### src/rtl/param_scalar_rf.sv
// Parameterised scalar register file with byte-enabled writes, write-to-read bypass
// and a per-register pending (scoreboard) vector with a registered population count.
module param_scalar_rf #(
    parameter int unsigned DATA_W   = 16,
    parameter int unsigned ADDR_W   = 4,
    parameter int unsigned NUM_RD   = 2,
    parameter bit          ZERO_REG = 1'b1
) (
    input  logic                       clk,
    input  logic                       rst_n,
    input  logic [NUM_RD*ADDR_W-1:0]   rd_addr,
    output logic [NUM_RD*DATA_W-1:0]   rd_data,
    output logic [NUM_RD-1:0]          rd_busy,
    input  logic                       wr_en,
    input  logic [ADDR_W-1:0]          wr_dst,
    input  logic [DATA_W-1:0]          wr_data,
    input  logic [DATA_W/8-1:0]        wr_be,
    input  logic                       rsv_en,
    input  logic [ADDR_W-1:0]          rsv_dst,
    input  logic                       flush,
    output logic [ADDR_W:0]            busy_cnt
);

    localparam int unsigned DEPTH = 1 << ADDR_W;
    localparam int unsigned NB    = DATA_W / 8;

    logic [DATA_W-1:0] r_mem [DEPTH];
    logic [DEPTH-1:0]  r_pend;
    logic [ADDR_W:0]   r_cnt;

    logic              w_wr_ok;
    logic              w_rsv_ok;
    logic [DATA_W-1:0] w_wr_merged;
    logic [DEPTH-1:0]  w_pend_d;
    logic [ADDR_W:0]   w_cnt_d;

    // Gating with rst_n also disables the bypass path while in reset.
    assign w_wr_ok  = rst_n && wr_en && (|wr_be) && !(ZERO_REG && (wr_dst == '0));
    assign w_rsv_ok = rst_n && rsv_en && !(ZERO_REG && (rsv_dst == '0));

    always_comb begin
        w_wr_merged = r_mem[wr_dst];
        for (int b = 0; b < NB; b++) begin
            if (wr_be[b]) w_wr_merged[b*8 +: 8] = wr_data[b*8 +: 8];
        end
    end

    // Reserve is applied after the write clear so it wins on the same register.
    always_comb begin
        w_pend_d = r_pend;
        if (w_wr_ok)  w_pend_d[wr_dst]  = 1'b0;
        if (w_rsv_ok) w_pend_d[rsv_dst] = 1'b1;
        if (flush)    w_pend_d          = '0;
        w_cnt_d = '0;
        for (int i = 0; i < DEPTH; i++) begin
            w_cnt_d = w_cnt_d + {{ADDR_W{1'b0}}, w_pend_d[i]};
        end
    end

    always_ff @(posedge clk or negedge rst_n) begin
        if (!rst_n) begin
            for (int i = 0; i < DEPTH; i++) r_mem[i] <= '0;
            r_pend <= '0;
            r_cnt  <= '0;
        end else begin
            if (w_wr_ok) r_mem[wr_dst] <= w_wr_merged;
            r_pend <= w_pend_d;
            r_cnt  <= w_cnt_d;
        end
    end

    always_comb begin
        logic [ADDR_W-1:0] w_ra;
        rd_data = '0;
        rd_busy = '0;
        for (int k = 0; k < NUM_RD; k++) begin
            w_ra = rd_addr[k*ADDR_W +: ADDR_W];
            rd_busy[k] = r_pend[w_ra];
            if (ZERO_REG && (w_ra == '0)) begin
                rd_data[k*DATA_W +: DATA_W] = '0;
            end else if (w_wr_ok && (w_ra == wr_dst)) begin
                rd_data[k*DATA_W +: DATA_W] = w_wr_merged;
            end else begin
                rd_data[k*DATA_W +: DATA_W] = r_mem[w_ra];
            end
        end
    end

    assign busy_cnt = r_cnt;

endmodule

### config.mk
export PLATFORM = ihp-sg13g2
export DESIGN_NAME = param_scalar_rf
export DESIGN_NICKNAME = d
export VERILOG_FILES = /design/src/rtl/param_scalar_rf.sv
export SDC_FILE = /design/constraint.sdc
export NUM_CORES = 1
export LEC_CHECK = 0
export BUFFER_PORTS_ARGS = -buffer_cell sg13g2_buf_2
export CORE_ASPECT_RATIO = 0.9
export CORE_UTILIZATION = 55
export DETAILED_ROUTE_END_ITERATION = 10
export GPL_TIMING_DRIVEN = 0
export PLACE_DENSITY = 0.74
export SLEW_MARGIN = 20
export SYNTH_ARGS = -nofsm -noshare
export SYNTH_HDL_FRONTEND = slang
export SYNTH_SLANG_ARGS = --single-unit
### constraint.sdc
create_clock -name clk -period 5 [get_ports clk]
set_input_delay 0.25 -clock clk [delete_from_list [all_inputs] [get_ports clk]]
set_output_delay 0.25 -clock clk [all_outputs]
set_load 0.03 [all_outputs]
==> flow_summary_export.csv, run 1 <==
group,metric,value,unit
routing,drc,0,
grt,grt_pass1_wl,121000,µm
logic_synthesis,ys_seq_area_share,41.0,%
die,die_height,261,µm
power_and_ir_drop,p_sw_share,21.2,%
power_and_ir_drop,pwr-share-clk,31.0,%
routing,antenna_left,0,
placement,dp.final_hpwl,65600,µm
routing,via_per_inst,8.35,
worst_hold_path,hold_path_depth,4,
placement,dp_slack,1.45,ns
clock_tree,root_buffer,"buf_8",
die,std_cell_rows,59,
die,core,0.0559,mm²
setup_path,worstPathArrival,3.19,ns
die,die-area,0.0747,mm²
clock_tree,cts.clk_slew.worst_paths,0.03,ns
sta,drv_slew,0,
clock_tree,cts.sinks,261,
clock_tree,ctsHtreeMaxLevel,3,
worst_hold_path,min_to,"r_pend[0]",
setup_path,r2r_start,"r_pend[1]",
logic_synthesis,netlist_area,0.0312,mm²
clock_tree,clock_latency,0.31,ns
setup_path,crit_type,"input pin to primary output",
power_and_ir_drop,powerDensity,183,mW/mm²
cells_and_area,syn2layout_area_growth,12.1,%
setup_path,r2r-end,"busy_cnt[3]",
job,drv_cap,0,
sta,timing.fmax,290,MHz
routing,routed_wl,86500,µm
placement,port_buffers,63,
power_and_ir_drop,power.total,6.41,mW
placement,gp_congestion,0.533,
sta,tightest_slew,0.677,ns
power_and_ir_drop,vdd_ir_drop_max,2.59,mV
sta,grt_setup_unrepaired,"no",
setup_path,critPathMaxStageDelay,0.40,ns
logic_synthesis,yosys_warnings,1,
clock_tree,hold_buffers,0,
power_and_ir_drop,power.leakage,1560,nW
clock_tree,clockBufferDepth,3,
setup_path,r2r_cells,16,
cells_and_area,diodes,0,
setup_path,crit_top_cell,"buf_1",
power_and_ir_drop,power.switching,1.36,mW
logic_synthesis,ys_types,37,
power_and_ir_drop,power_frac_comb,16.4,%
grt,grt_max_degree,9,
die,taps,0,
sta,drv_fanout,0,
clock_tree,cts_resized,0,
setup_path,crit_buf_inv,11,
sta,fin_crit,3.44,ns
sta,skew,0.00551,ns
die,ios,78,
cells_and_area,drive_gt1_share,9.79,%
grt,antenna_found_initial,0,
sta,fin_crit_sh,68.9,%
setup_path,cp.depth,15,
grt,grt_pass1_vias,13700,
cells_and_area,fillers,2566,
routing,vias,13800,
setup_path,critPathTopFamily,"buffers and inverters",
cells_and_area,num-nets-final,1688,
sta,max-slew-margin-rel,73.0,%
logic_synthesis,netlist_instances,1381,
setup_path,cpMaxStageDelayCell,"buf_1",
clock_tree,cts_tree,"built",
clock_tree,postCtsSetupBuffers,0,
power_and_ir_drop,seq_power_share,52.7,%
die,die_w,286,µm
logic_synthesis,synth_seq_cells,261,
setup_path,cp_cell_sequence,"buf_2, buf_16, buf_1, buf_1, buf_1, buf_1, buf_1, xor2_1, nor4_1, nand2_1, buf_1, buf_1, buf_1, a21oi_1, buf_2",
routing,drtIter0Drc,1327,
grt,grt_overflow,0,
routing,dr.pass1.iters,5,
status,status,"completed",
sta,setup_viol,0,
setup_path,endpoint_kind,"primary output",
setup_path,cp-start-kind,"input pin",
power_and_ir_drop,p_int,5.05,mW
grt,track_usage,14.9,%
routing,wl_per_cell,52.2,µm
setup_path,r2r_slack,2.82,ns
sta,final-hold-violation-count,0,
logic_synthesis,syn_nets,1420,
die,start_util,55.9,%
setup_path,cp.required,4.75,ns
sta,setup_ws,1.56,ns
worst_hold_path,hold_class,"input pin to register",
setup_path,cp_max_fo,8,
logic_synthesis,syn_area_per_cell,22.6,µm²
clock_tree,numCtsBuffers,42,
worst_hold_path,min_from,"flush",
==> worst max-delay path by stage <==
stage                    from     endpoint  slack (ns)
global placement        rst_n  busy_cnt[3]       -0.70
global route        wr_dst[1]  rd_data[14]        1.53
floorplan            wr_be[1]  busy_cnt[3]        2.64
finish              wr_dst[1]  rd_data[14]        1.56
detailed placement      rst_n  busy_cnt[3]        1.45
CTS                 wr_dst[0]  rd_data[30]        1.72
==> worst min-delay path: stages <==
cell and delay [ns]:
buf_1 0.10, inv_1 0.08, nand2_1 0.07, inv_1 0.03
==> power by group through the flow <==
stage                     clock network [mW]  logic, mW  registers (mW)
final                                   1.99       1.05            3.38
after detailed placement                   0       1.02            3.39
after CTS                               1.97       1.03            3.37
after global routing                    2.04       1.09            3.40
after floorplan                            0      0.723            3.33
after global placement                     0      0.971            3.40
==> flip-flops by register name, indices dropped and copies added (netlist names) <==
signal / flops
busy_cnt: 5
r_mem: 240
r_pend: 16
==> cell families after synthesis <==
kind of cell,Yosys count,share of synthesized area (%)
flops,261,41.0
mux,509,40.3
simple gates,217,6.21
buf+inv,213,5.89
compound gates,157,5.51
xor+xnor,24,1.12
==> synthesized netlist by cell type <==
master / n / area [µm²]
mux2_1: 341 / 6190
dfrbpq_1: 261 / 12800
mux4_1: 168 / 6400
buf_1: 153 / 1110
a21oi_1: 70 / 635
nor2_1: 54 / 392
nor3_1: 43 / 390
nor2b_1: 42 / 381
a221oi_1: 38 / 552
a22oi_1: 31 / 336
inv_1: 28 / 152
nand2_1: 16 / 116
xnor2_1: 14 / 203
buf_2: 12 / 109
nand4_1: 12 / 131
buf_4: 10 / 145
o21ai_1: 10 / 90.7
xor2_1: 10 / 145
or2_1: 9 / 81.6
and2_1: 8 / 72.6
nand2b_1: 7 / 63.5
buf_8: 6 / 142
a21o_1: 5 / 63.5
nand3_1: 5 / 45.4
nor2_2: 5 / 54.4
buf_16: 4 / 181
a21oi_2: 3 / 43.5
nor4_1: 3 / 32.7
and3_2: 2 / 25.4
and4_1: 2 / 29.0
nor2b_2: 2 / 25.4
or3_1: 2 / 25.4
nand2_2: 1 / 10.9
nor3_2: 1 / 16.3
nor4_2: 1 / 21.8
or2_2: 1 / 10.9
or3_2: 1 / 14.5
==> per-layer routing <==
layer   track usage, %  wire [µm]  vias to the layer above
Metal1               -          -                     6181
Metal2            33.0      37900                     6698
Metal3            25.7      41300                      867
Metal4            1.31       6580                       73
Metal5           0.158        743                        -
==> cell type report <==
type	instances	area (µm²)	share of cell area, %
plain buffers	185	1690	4.82
repair buffers	224	1740	4.97
flip-flops and latches	261	12800	36.5
clock buffers	50	2050	5.86
multi-input cells	907	16600	47.4
inverters	28	152	0.435
==> through the flow <==
step	std cells	TNS, ns	hold slack (ns)	utilization, %	area (µm²)
floorplan	1381	0	0.318	-	31200
global placement	1444	-2.73	0.329	56.9	31800
detailed placement	1605	0	0.335	59.0	33000
CTS	1655	0	0.224	62.7	35000
global route	1655	0	0.245	62.7	35000
finish	1655	0	0.256	62.7	35000
==> cell usage in the layout (no fill, tap or decap), drive strengths merged <==
cell type,synthesis,routed
a21o,5,5
dfrbpq,261,261
nand4,12,12
nand2b,7,7
buf,185,459
or3,3,3
mux4,168,168
and4,2,2
xnor2,14,14
and3,2,2
inv,28,28
or2,10,10
nand2,17,17
xor2,10,10
nor4,4,4
a221oi,38,38
nor2,59,59
nor2b,44,44
o21ai,10,10
and2,8,8
nand3,5,5
a22oi,31,31
nor3,44,44
mux2,341,341
a21oi,73,73
No activity file was read; power rests on OpenSTA's default activity.
==> run 2, diff against run 1 <==
Settings changed: PLACE_DENSITY 0.74 to 0.77.
Clock period 5 ns to 3.1 ns, I/O delays scaled along.
==> run 2 against run 1 <==
Global-route usage shrank 0.14 points; worst setup slack lost 1.5 ns; routed wire length shrank 1.1%; critical path type unchanged; largest power group unchanged.
==> flow_summary_export.csv, run 2 (same netlist as run 1, synthesis figures left out) <==
group,metric,value,unit
status,status,"completed",
cells_and_area,final_core_util,62.7,%
sta,setup_viol,0,
sta,drv_slew,0,
clock_tree,cts.sinks,261,
sta,timing.fmax,334,MHz
sta,final-hold-violation-count,0,
placement,gp_congestion,0.532,
die,start_util,55.9,%
routing,antenna_left,0,
grt,antenna_found_initial,0,
clock_tree,cts_resized,0,
setup_path,cp-start-kind,"input pin",
cells_and_area,diodes,0,
routing,drc,0,
clock_tree,clock_latency,0.32,ns
grt,track_usage,14.7,%
routing,dr.pass1.iters,5,
setup_path,cp.required,2.94,ns
clock_tree,cts_tree,"built",
clock_tree,cts.clk_slew.worst_paths,0.02,ns
die,die_height,261,µm
clock_tree,clockBufferDepth,3,
routing,wl_metal2,37100,µm
cells_and_area,largest_reg_flops,240,
cells_and_area,final_common_cell,"mux2_1",
cells_and_area,num-nets-final,1687,
die,std_cell_rows,59,
sta,skew,0.0106,ns
cells_and_area,largest_register,"r_mem",
clock_tree,ctsHtreeMaxLevel,3,
sta,tightest_slew,0.653,ns
grt,grt_pass1_vias,13600,
die,ios,78,
sta,grt_setup_unrepaired,"no",
clock_tree,hold_buffers,0,
die,taps,0,
die,die_w,286,µm
die,core,0.0559,mm²
clock_tree,root_buffer,"buf_8",
routing,vias,13900,
sta,tns,0,ns
die,die-area,0.0747,mm²
setup_path,endpoint_kind,"primary output",
clock_tree,numCtsBuffers,42,
placement,dp.final_hpwl,65500,µm
routing,routed_wl,85500,µm
routing,metal3_length,39500,µm
sta,fin_crit,3.00,ns
routing,wl_metal4,7670,µm
placement,port_buffers,63,
power_and_ir_drop,power.leakage,1570,nW
placement,placedCellCount,1605,
placement,dp_slack,-0.294,ns
clock_tree,postCtsSetupBuffers,0,
job,drv_cap,0,
power_and_ir_drop,powerDensity,295,mW/mm²
routing,drtIter0Drc,1511,
routing,via_per_inst,8.40,
sta,max-slew-margin-rel,73.9,%
sta,drv_fanout,0,
sta,setup_ws,0.102,ns
cells_and_area,final_area,0.0350,mm²
sta,fin_crit_sh,96.7,%
worst_hold_path,hold_class,"input pin to register",
setup_path,worstPathArrival,2.84,ns
grt,grt_pass1_wl,121000,µm
cells_and_area,final_cell_mix,"mux2_1 (341), buf_1 (309), dfrbpq_1 (261)",
cells_and_area,drive_gt1_share,10.0,%
grt,grt_max_degree,9,
setup_path,crit_type,"input pin to primary output",
routing,routed.top_layer,"Metal5",
cells_and_area,final_cells,1654,
power_and_ir_drop,vdd_ir_drop_max,3.82,mV
grt,grt_overflow,0,
routing,wl_per_cell,51.7,µm
placement,placed_area,0.0330,mm²
cells_and_area,syn2layout_area_growth,12.1,%
setup_path,cp_max_fo,8,
==> run 2: changes by cell type in the layout (fill, tap and decap cells not counted), sizes merged <==
cell | previous run | this run
buf | 459 | 458
==> run 2: where the power goes <==
group          switching [mW]  total, mW  internal, mW
Sequential              0.301       5.45          5.15
Combinational           0.793       1.69         0.898
Clock                    1.10       3.20          2.10
Total                    2.19       10.3          8.15
==> run 2: routing by layer <==
layer / vias up / track usage, %
Metal2: 6729 / 33.0
Metal1: 6177 / -
Metal4: 70 / 1.65
Metal3: 922 / 24.5
Metal5: - / 0.530
==> run 2: worst paths after layout <==
check	from	to	slack, ns	depth (start not counted)
worst max-delay path	wr_dst[0]	rd_data[14]	0.10	14
worst min-delay path	rsv_dst[0]	r_pend[12]	0.18	4
worst max register to register	r_pend[0]	busy_cnt[3]	0.89	16
worst min register to register	r_mem[41]	r_mem[41]	0.34	1
max in group asynchronous	rst_n	r_mem[197]	1.95	5
min in group asynchronous	rst_n	r_pend[8]	0.37	2
==> run 2: layout make-up <==
cell class,count,area (µm²)
repair buffers,223,1740
clock buffers,50,2050
flip-flops and latches,261,12800
fillers,2514,20900
plain buffers,185,1690
inverters,28,152
multi-input cells,907,16600
==> run 2: through the flow <==
step / power (mW) / hold slack, ns
after floorplan: 6.53 / 0.252
after global placement: 7.04 / 0.329
after detailed placement: 7.11 / 0.335
after CTS: 10.3 / 0.144
after global routing: 10.5 / 0.150
final: 10.3 / 0.181
==> run 2: worst max-delay path, stage by stage <==
cell	delay [ns]
buf_2	0.08
buf_8	0.08
buf_1	0.17
buf_1	0.35
buf_1	0.26
buf_1	0.38
xor2_1	0.14
nor4_1	0.15
nand2_1	0.08
buf_1	0.14
buf_1	0.15
buf_1	0.25
a21oi_1	0.27
buf_2	0.18
==> run 3, diff against run 2 <==
Settings changed: CORE_UTILIZATION 55 to 45, CTS_BUF_LIST set to sg13g2_buf_4, PLACE_DENSITY 0.77 to 0.65.
==> run 3 against run 2 <==
Sequential power is essentially flat; sequential share of layout area grew 1.1 points; clock skew grew 0.0048 ns; fmax is essentially flat; final area shrank 2.9%; sequential cell count is the same; worst setup slack lost 0.0023 ns; final cell count grew 2.3%; hold slack lost 0.12 ns; register-to-register slack gained 0.04 ns; utilization shrank 13 points.
==> flow_summary_export.csv, run 3 (same netlist as run 1, synthesis figures left out) <==
group,metric,value,unit
sta,final-hold-violation-count,0,
cells_and_area,fillers,3702,
setup_path,cp_max_fo,8,
placement,dp_slack,-0.570,ns
job,drv_cap,0,
clock_tree,ctsHtreeMaxLevel,3,
sta,setup_viol,0,
sta,grt_setup_unrepaired,"no",
die,core,0.0680,mm²
setup_path,r2r_start,"r_pend[1]",
power_and_ir_drop,power_frac_comb,19.5,%
routing,dr.pass1.iters,5,
setup_path,r2r_slack,0.93,ns
clock_tree,numCtsBuffers,57,
clock_tree,cts.sinks,261,
die,die_height,285,µm
sta,setup_ws,0.0993,ns
cells_and_area,final_cells,1692,
status,status,"completed",
power_and_ir_drop,power.leakage,2330,nW
setup_path,endpoint_kind,"primary output",
power_and_ir_drop,p_sw_share,23.1,%
worst_hold_path,min_from,"rsv_dst[0]",
clock_tree,clock_latency,0.41,ns
power_and_ir_drop,seq_power_share,61.8,%
sta,tightest_slew,0.633,ns
routing,wl_per_cell,52.4,µm
cells_and_area,largest_reg_flops,240,
routing,antenna_left,0,
cells_and_area,num-nets-final,1700,
die,die-area,0.0891,mm²
power_and_ir_drop,pwr-share-clk,18.7,%
routing,drtIter0Drc,1180,
grt,grt_max_degree,9,
sta,timing.fmax,333,MHz
placement,gp_congestion,0.534,
cells_and_area,drive_gt1_share,10.9,%
clock_tree,root_buffer,"buf_4",
routing,drc,0,
grt,grt_pass1_vias,13800,
setup_path,worstPathArrival,2.85,ns
cells_and_area,diodes,0,
worst_hold_path,hold_path_depth,4,
die,start_util,45.9,%
sta,drv_slew,0,
cells_and_area,largest_register,"r_mem",
sta,skew,0.0154,ns
die,std_cell_rows,65,
sta,max-slew-margin-rel,74.8,%
grt,grt_pass1_wl,123000,µm
clock_tree,hold_buffers,0,
cells_and_area,final_common_cell,"mux2_1",
grt,track_usage,12.7,%
cells_and_area,syn2layout_area_growth,8.86,%
die,ios,78,
sta,hold_ws,0.0609,ns
placement,port_buffers,63,
power_and_ir_drop,vdd_ir_drop_max,3.97,mV
sta,drv_fanout,0,
placement,dp.final_hpwl,68500,µm
setup_path,cp.required,2.94,ns
placement,placedCellCount,1603,
setup_path,cp-start-kind,"input pin",
worst_hold_path,min_to,"r_pend[12]",
clock_tree,cts_tree,"built",
routing,via_per_inst,8.01,
sta,tns,0,ns
setup_path,r2r-end,"busy_cnt[3]",
power_and_ir_drop,p_int,6.74,mW
clock_tree,clockBufferDepth,3,
die,die_w,313,µm
die,taps,0,
worst_hold_path,hold_class,"input pin to register",
cells_and_area,final_cell_mix,"mux2_1 (341), buf_1 (304), dfrbpq_1 (261)",
setup_path,r2r_cells,16,
clock_tree,cts.clk_slew.worst_paths,0.05,ns
power_and_ir_drop,power.switching,2.02,mW
sta,fin_crit,3.00,ns
setup_path,crit_type,"input pin to primary output",
power_and_ir_drop,powerDensity,258,mW/mm²
sta,fin_crit_sh,96.8,%
grt,antenna_found_initial,0,
grt,grt_overflow,0,
routing,vias,13600,
cells_and_area,final_core_util,49.9,%
routing,routed_wl,88600,µm
[run 3: changes by cell type in the layout (fill, tap and decap cells not counted), sizes merged]
cell	previous run	this run
buf	458	463
inv	28	61
[run 3: layout make-up]
cell class / instances / area [µm²] / share of cell area [%]
Multi-Input combinational cell: 907 / 16600 / 48.8
Sequential cell: 261 / 12800 / 37.6
Timing Repair Buffer: 221 / 1730 / 5.09
Buffer: 185 / 1690 / 4.96
Clock buffer: 57 / 827 / 2.43
Clock inverter: 33 / 207 / 0.609
Inverter: 28 / 152 / 0.448
[run 3: power by group through the flow]
stage	clock (mW)	sequential, mW	combinational [mW]
floorplan	0	5.36	1.17
detailed placement	0	5.46	1.67
global route	1.74	5.45	1.79
global placement	0	5.49	1.60
CTS	1.60	5.40	1.68
finish	1.64	5.42	1.71
[run 3: critical path, cell delays in order]
cell and delay (ns):
buf_2 0.08, buf_16 0.08, buf_1 0.24, buf_1 0.24
buf_2 0.24, buf_1 0.19, buf_2 0.26, xor2_1 0.12
nor4_1 0.18, nand2_1 0.08, buf_1 0.13, buf_1 0.12
buf_1 0.24, a21oi_1 0.29, buf_2 0.19
[run 3: how the worst max path moves through the flow]
stage / cells after the start / to / from
3_3_place_gp: 18 / busy_cnt[3] / rst_n
3_5_place_dp: 23 / busy_cnt[3] / rst_n
6_report: 15 / rd_data[2] / wr_dst[1]
4_1_cts: 11 / rd_data[2] / rd_addr[1]
2_1_floorplan: 20 / busy_cnt[3] / wr_be[1]
5_1_grt: 21 / busy_cnt[3] / rst_n
[run 3: repair_timing]
action	4_1_cts	5_1_grt
endpoints found under the setup margin	4	9
resized for setup	2	5
setup buffers	0	0
[run 3: layer usage]
metal,vias to the layer above,GRT usage (%),wire [µm]
Metal2,6599,27.2,38200
Metal1,6215,-,-
Metal4,57,0.847,5340
Metal5,-,0.472,1180
Metal3,683,22.5,43800
[run 3: stage by stage]
| stage | power (mW) | instance area, µm² |
|---|---|---|
| 5_1_grt | 8.98 | 34000 |
| 4_1_cts | 8.69 | 34000 |
| 6_report | 8.76 | 34000 |
| 3_5_place_dp | 7.13 | 32900 |
| 3_3_place_gp | 7.08 | 31800 |
| 2_1_floorplan | 6.53 | 31200 |
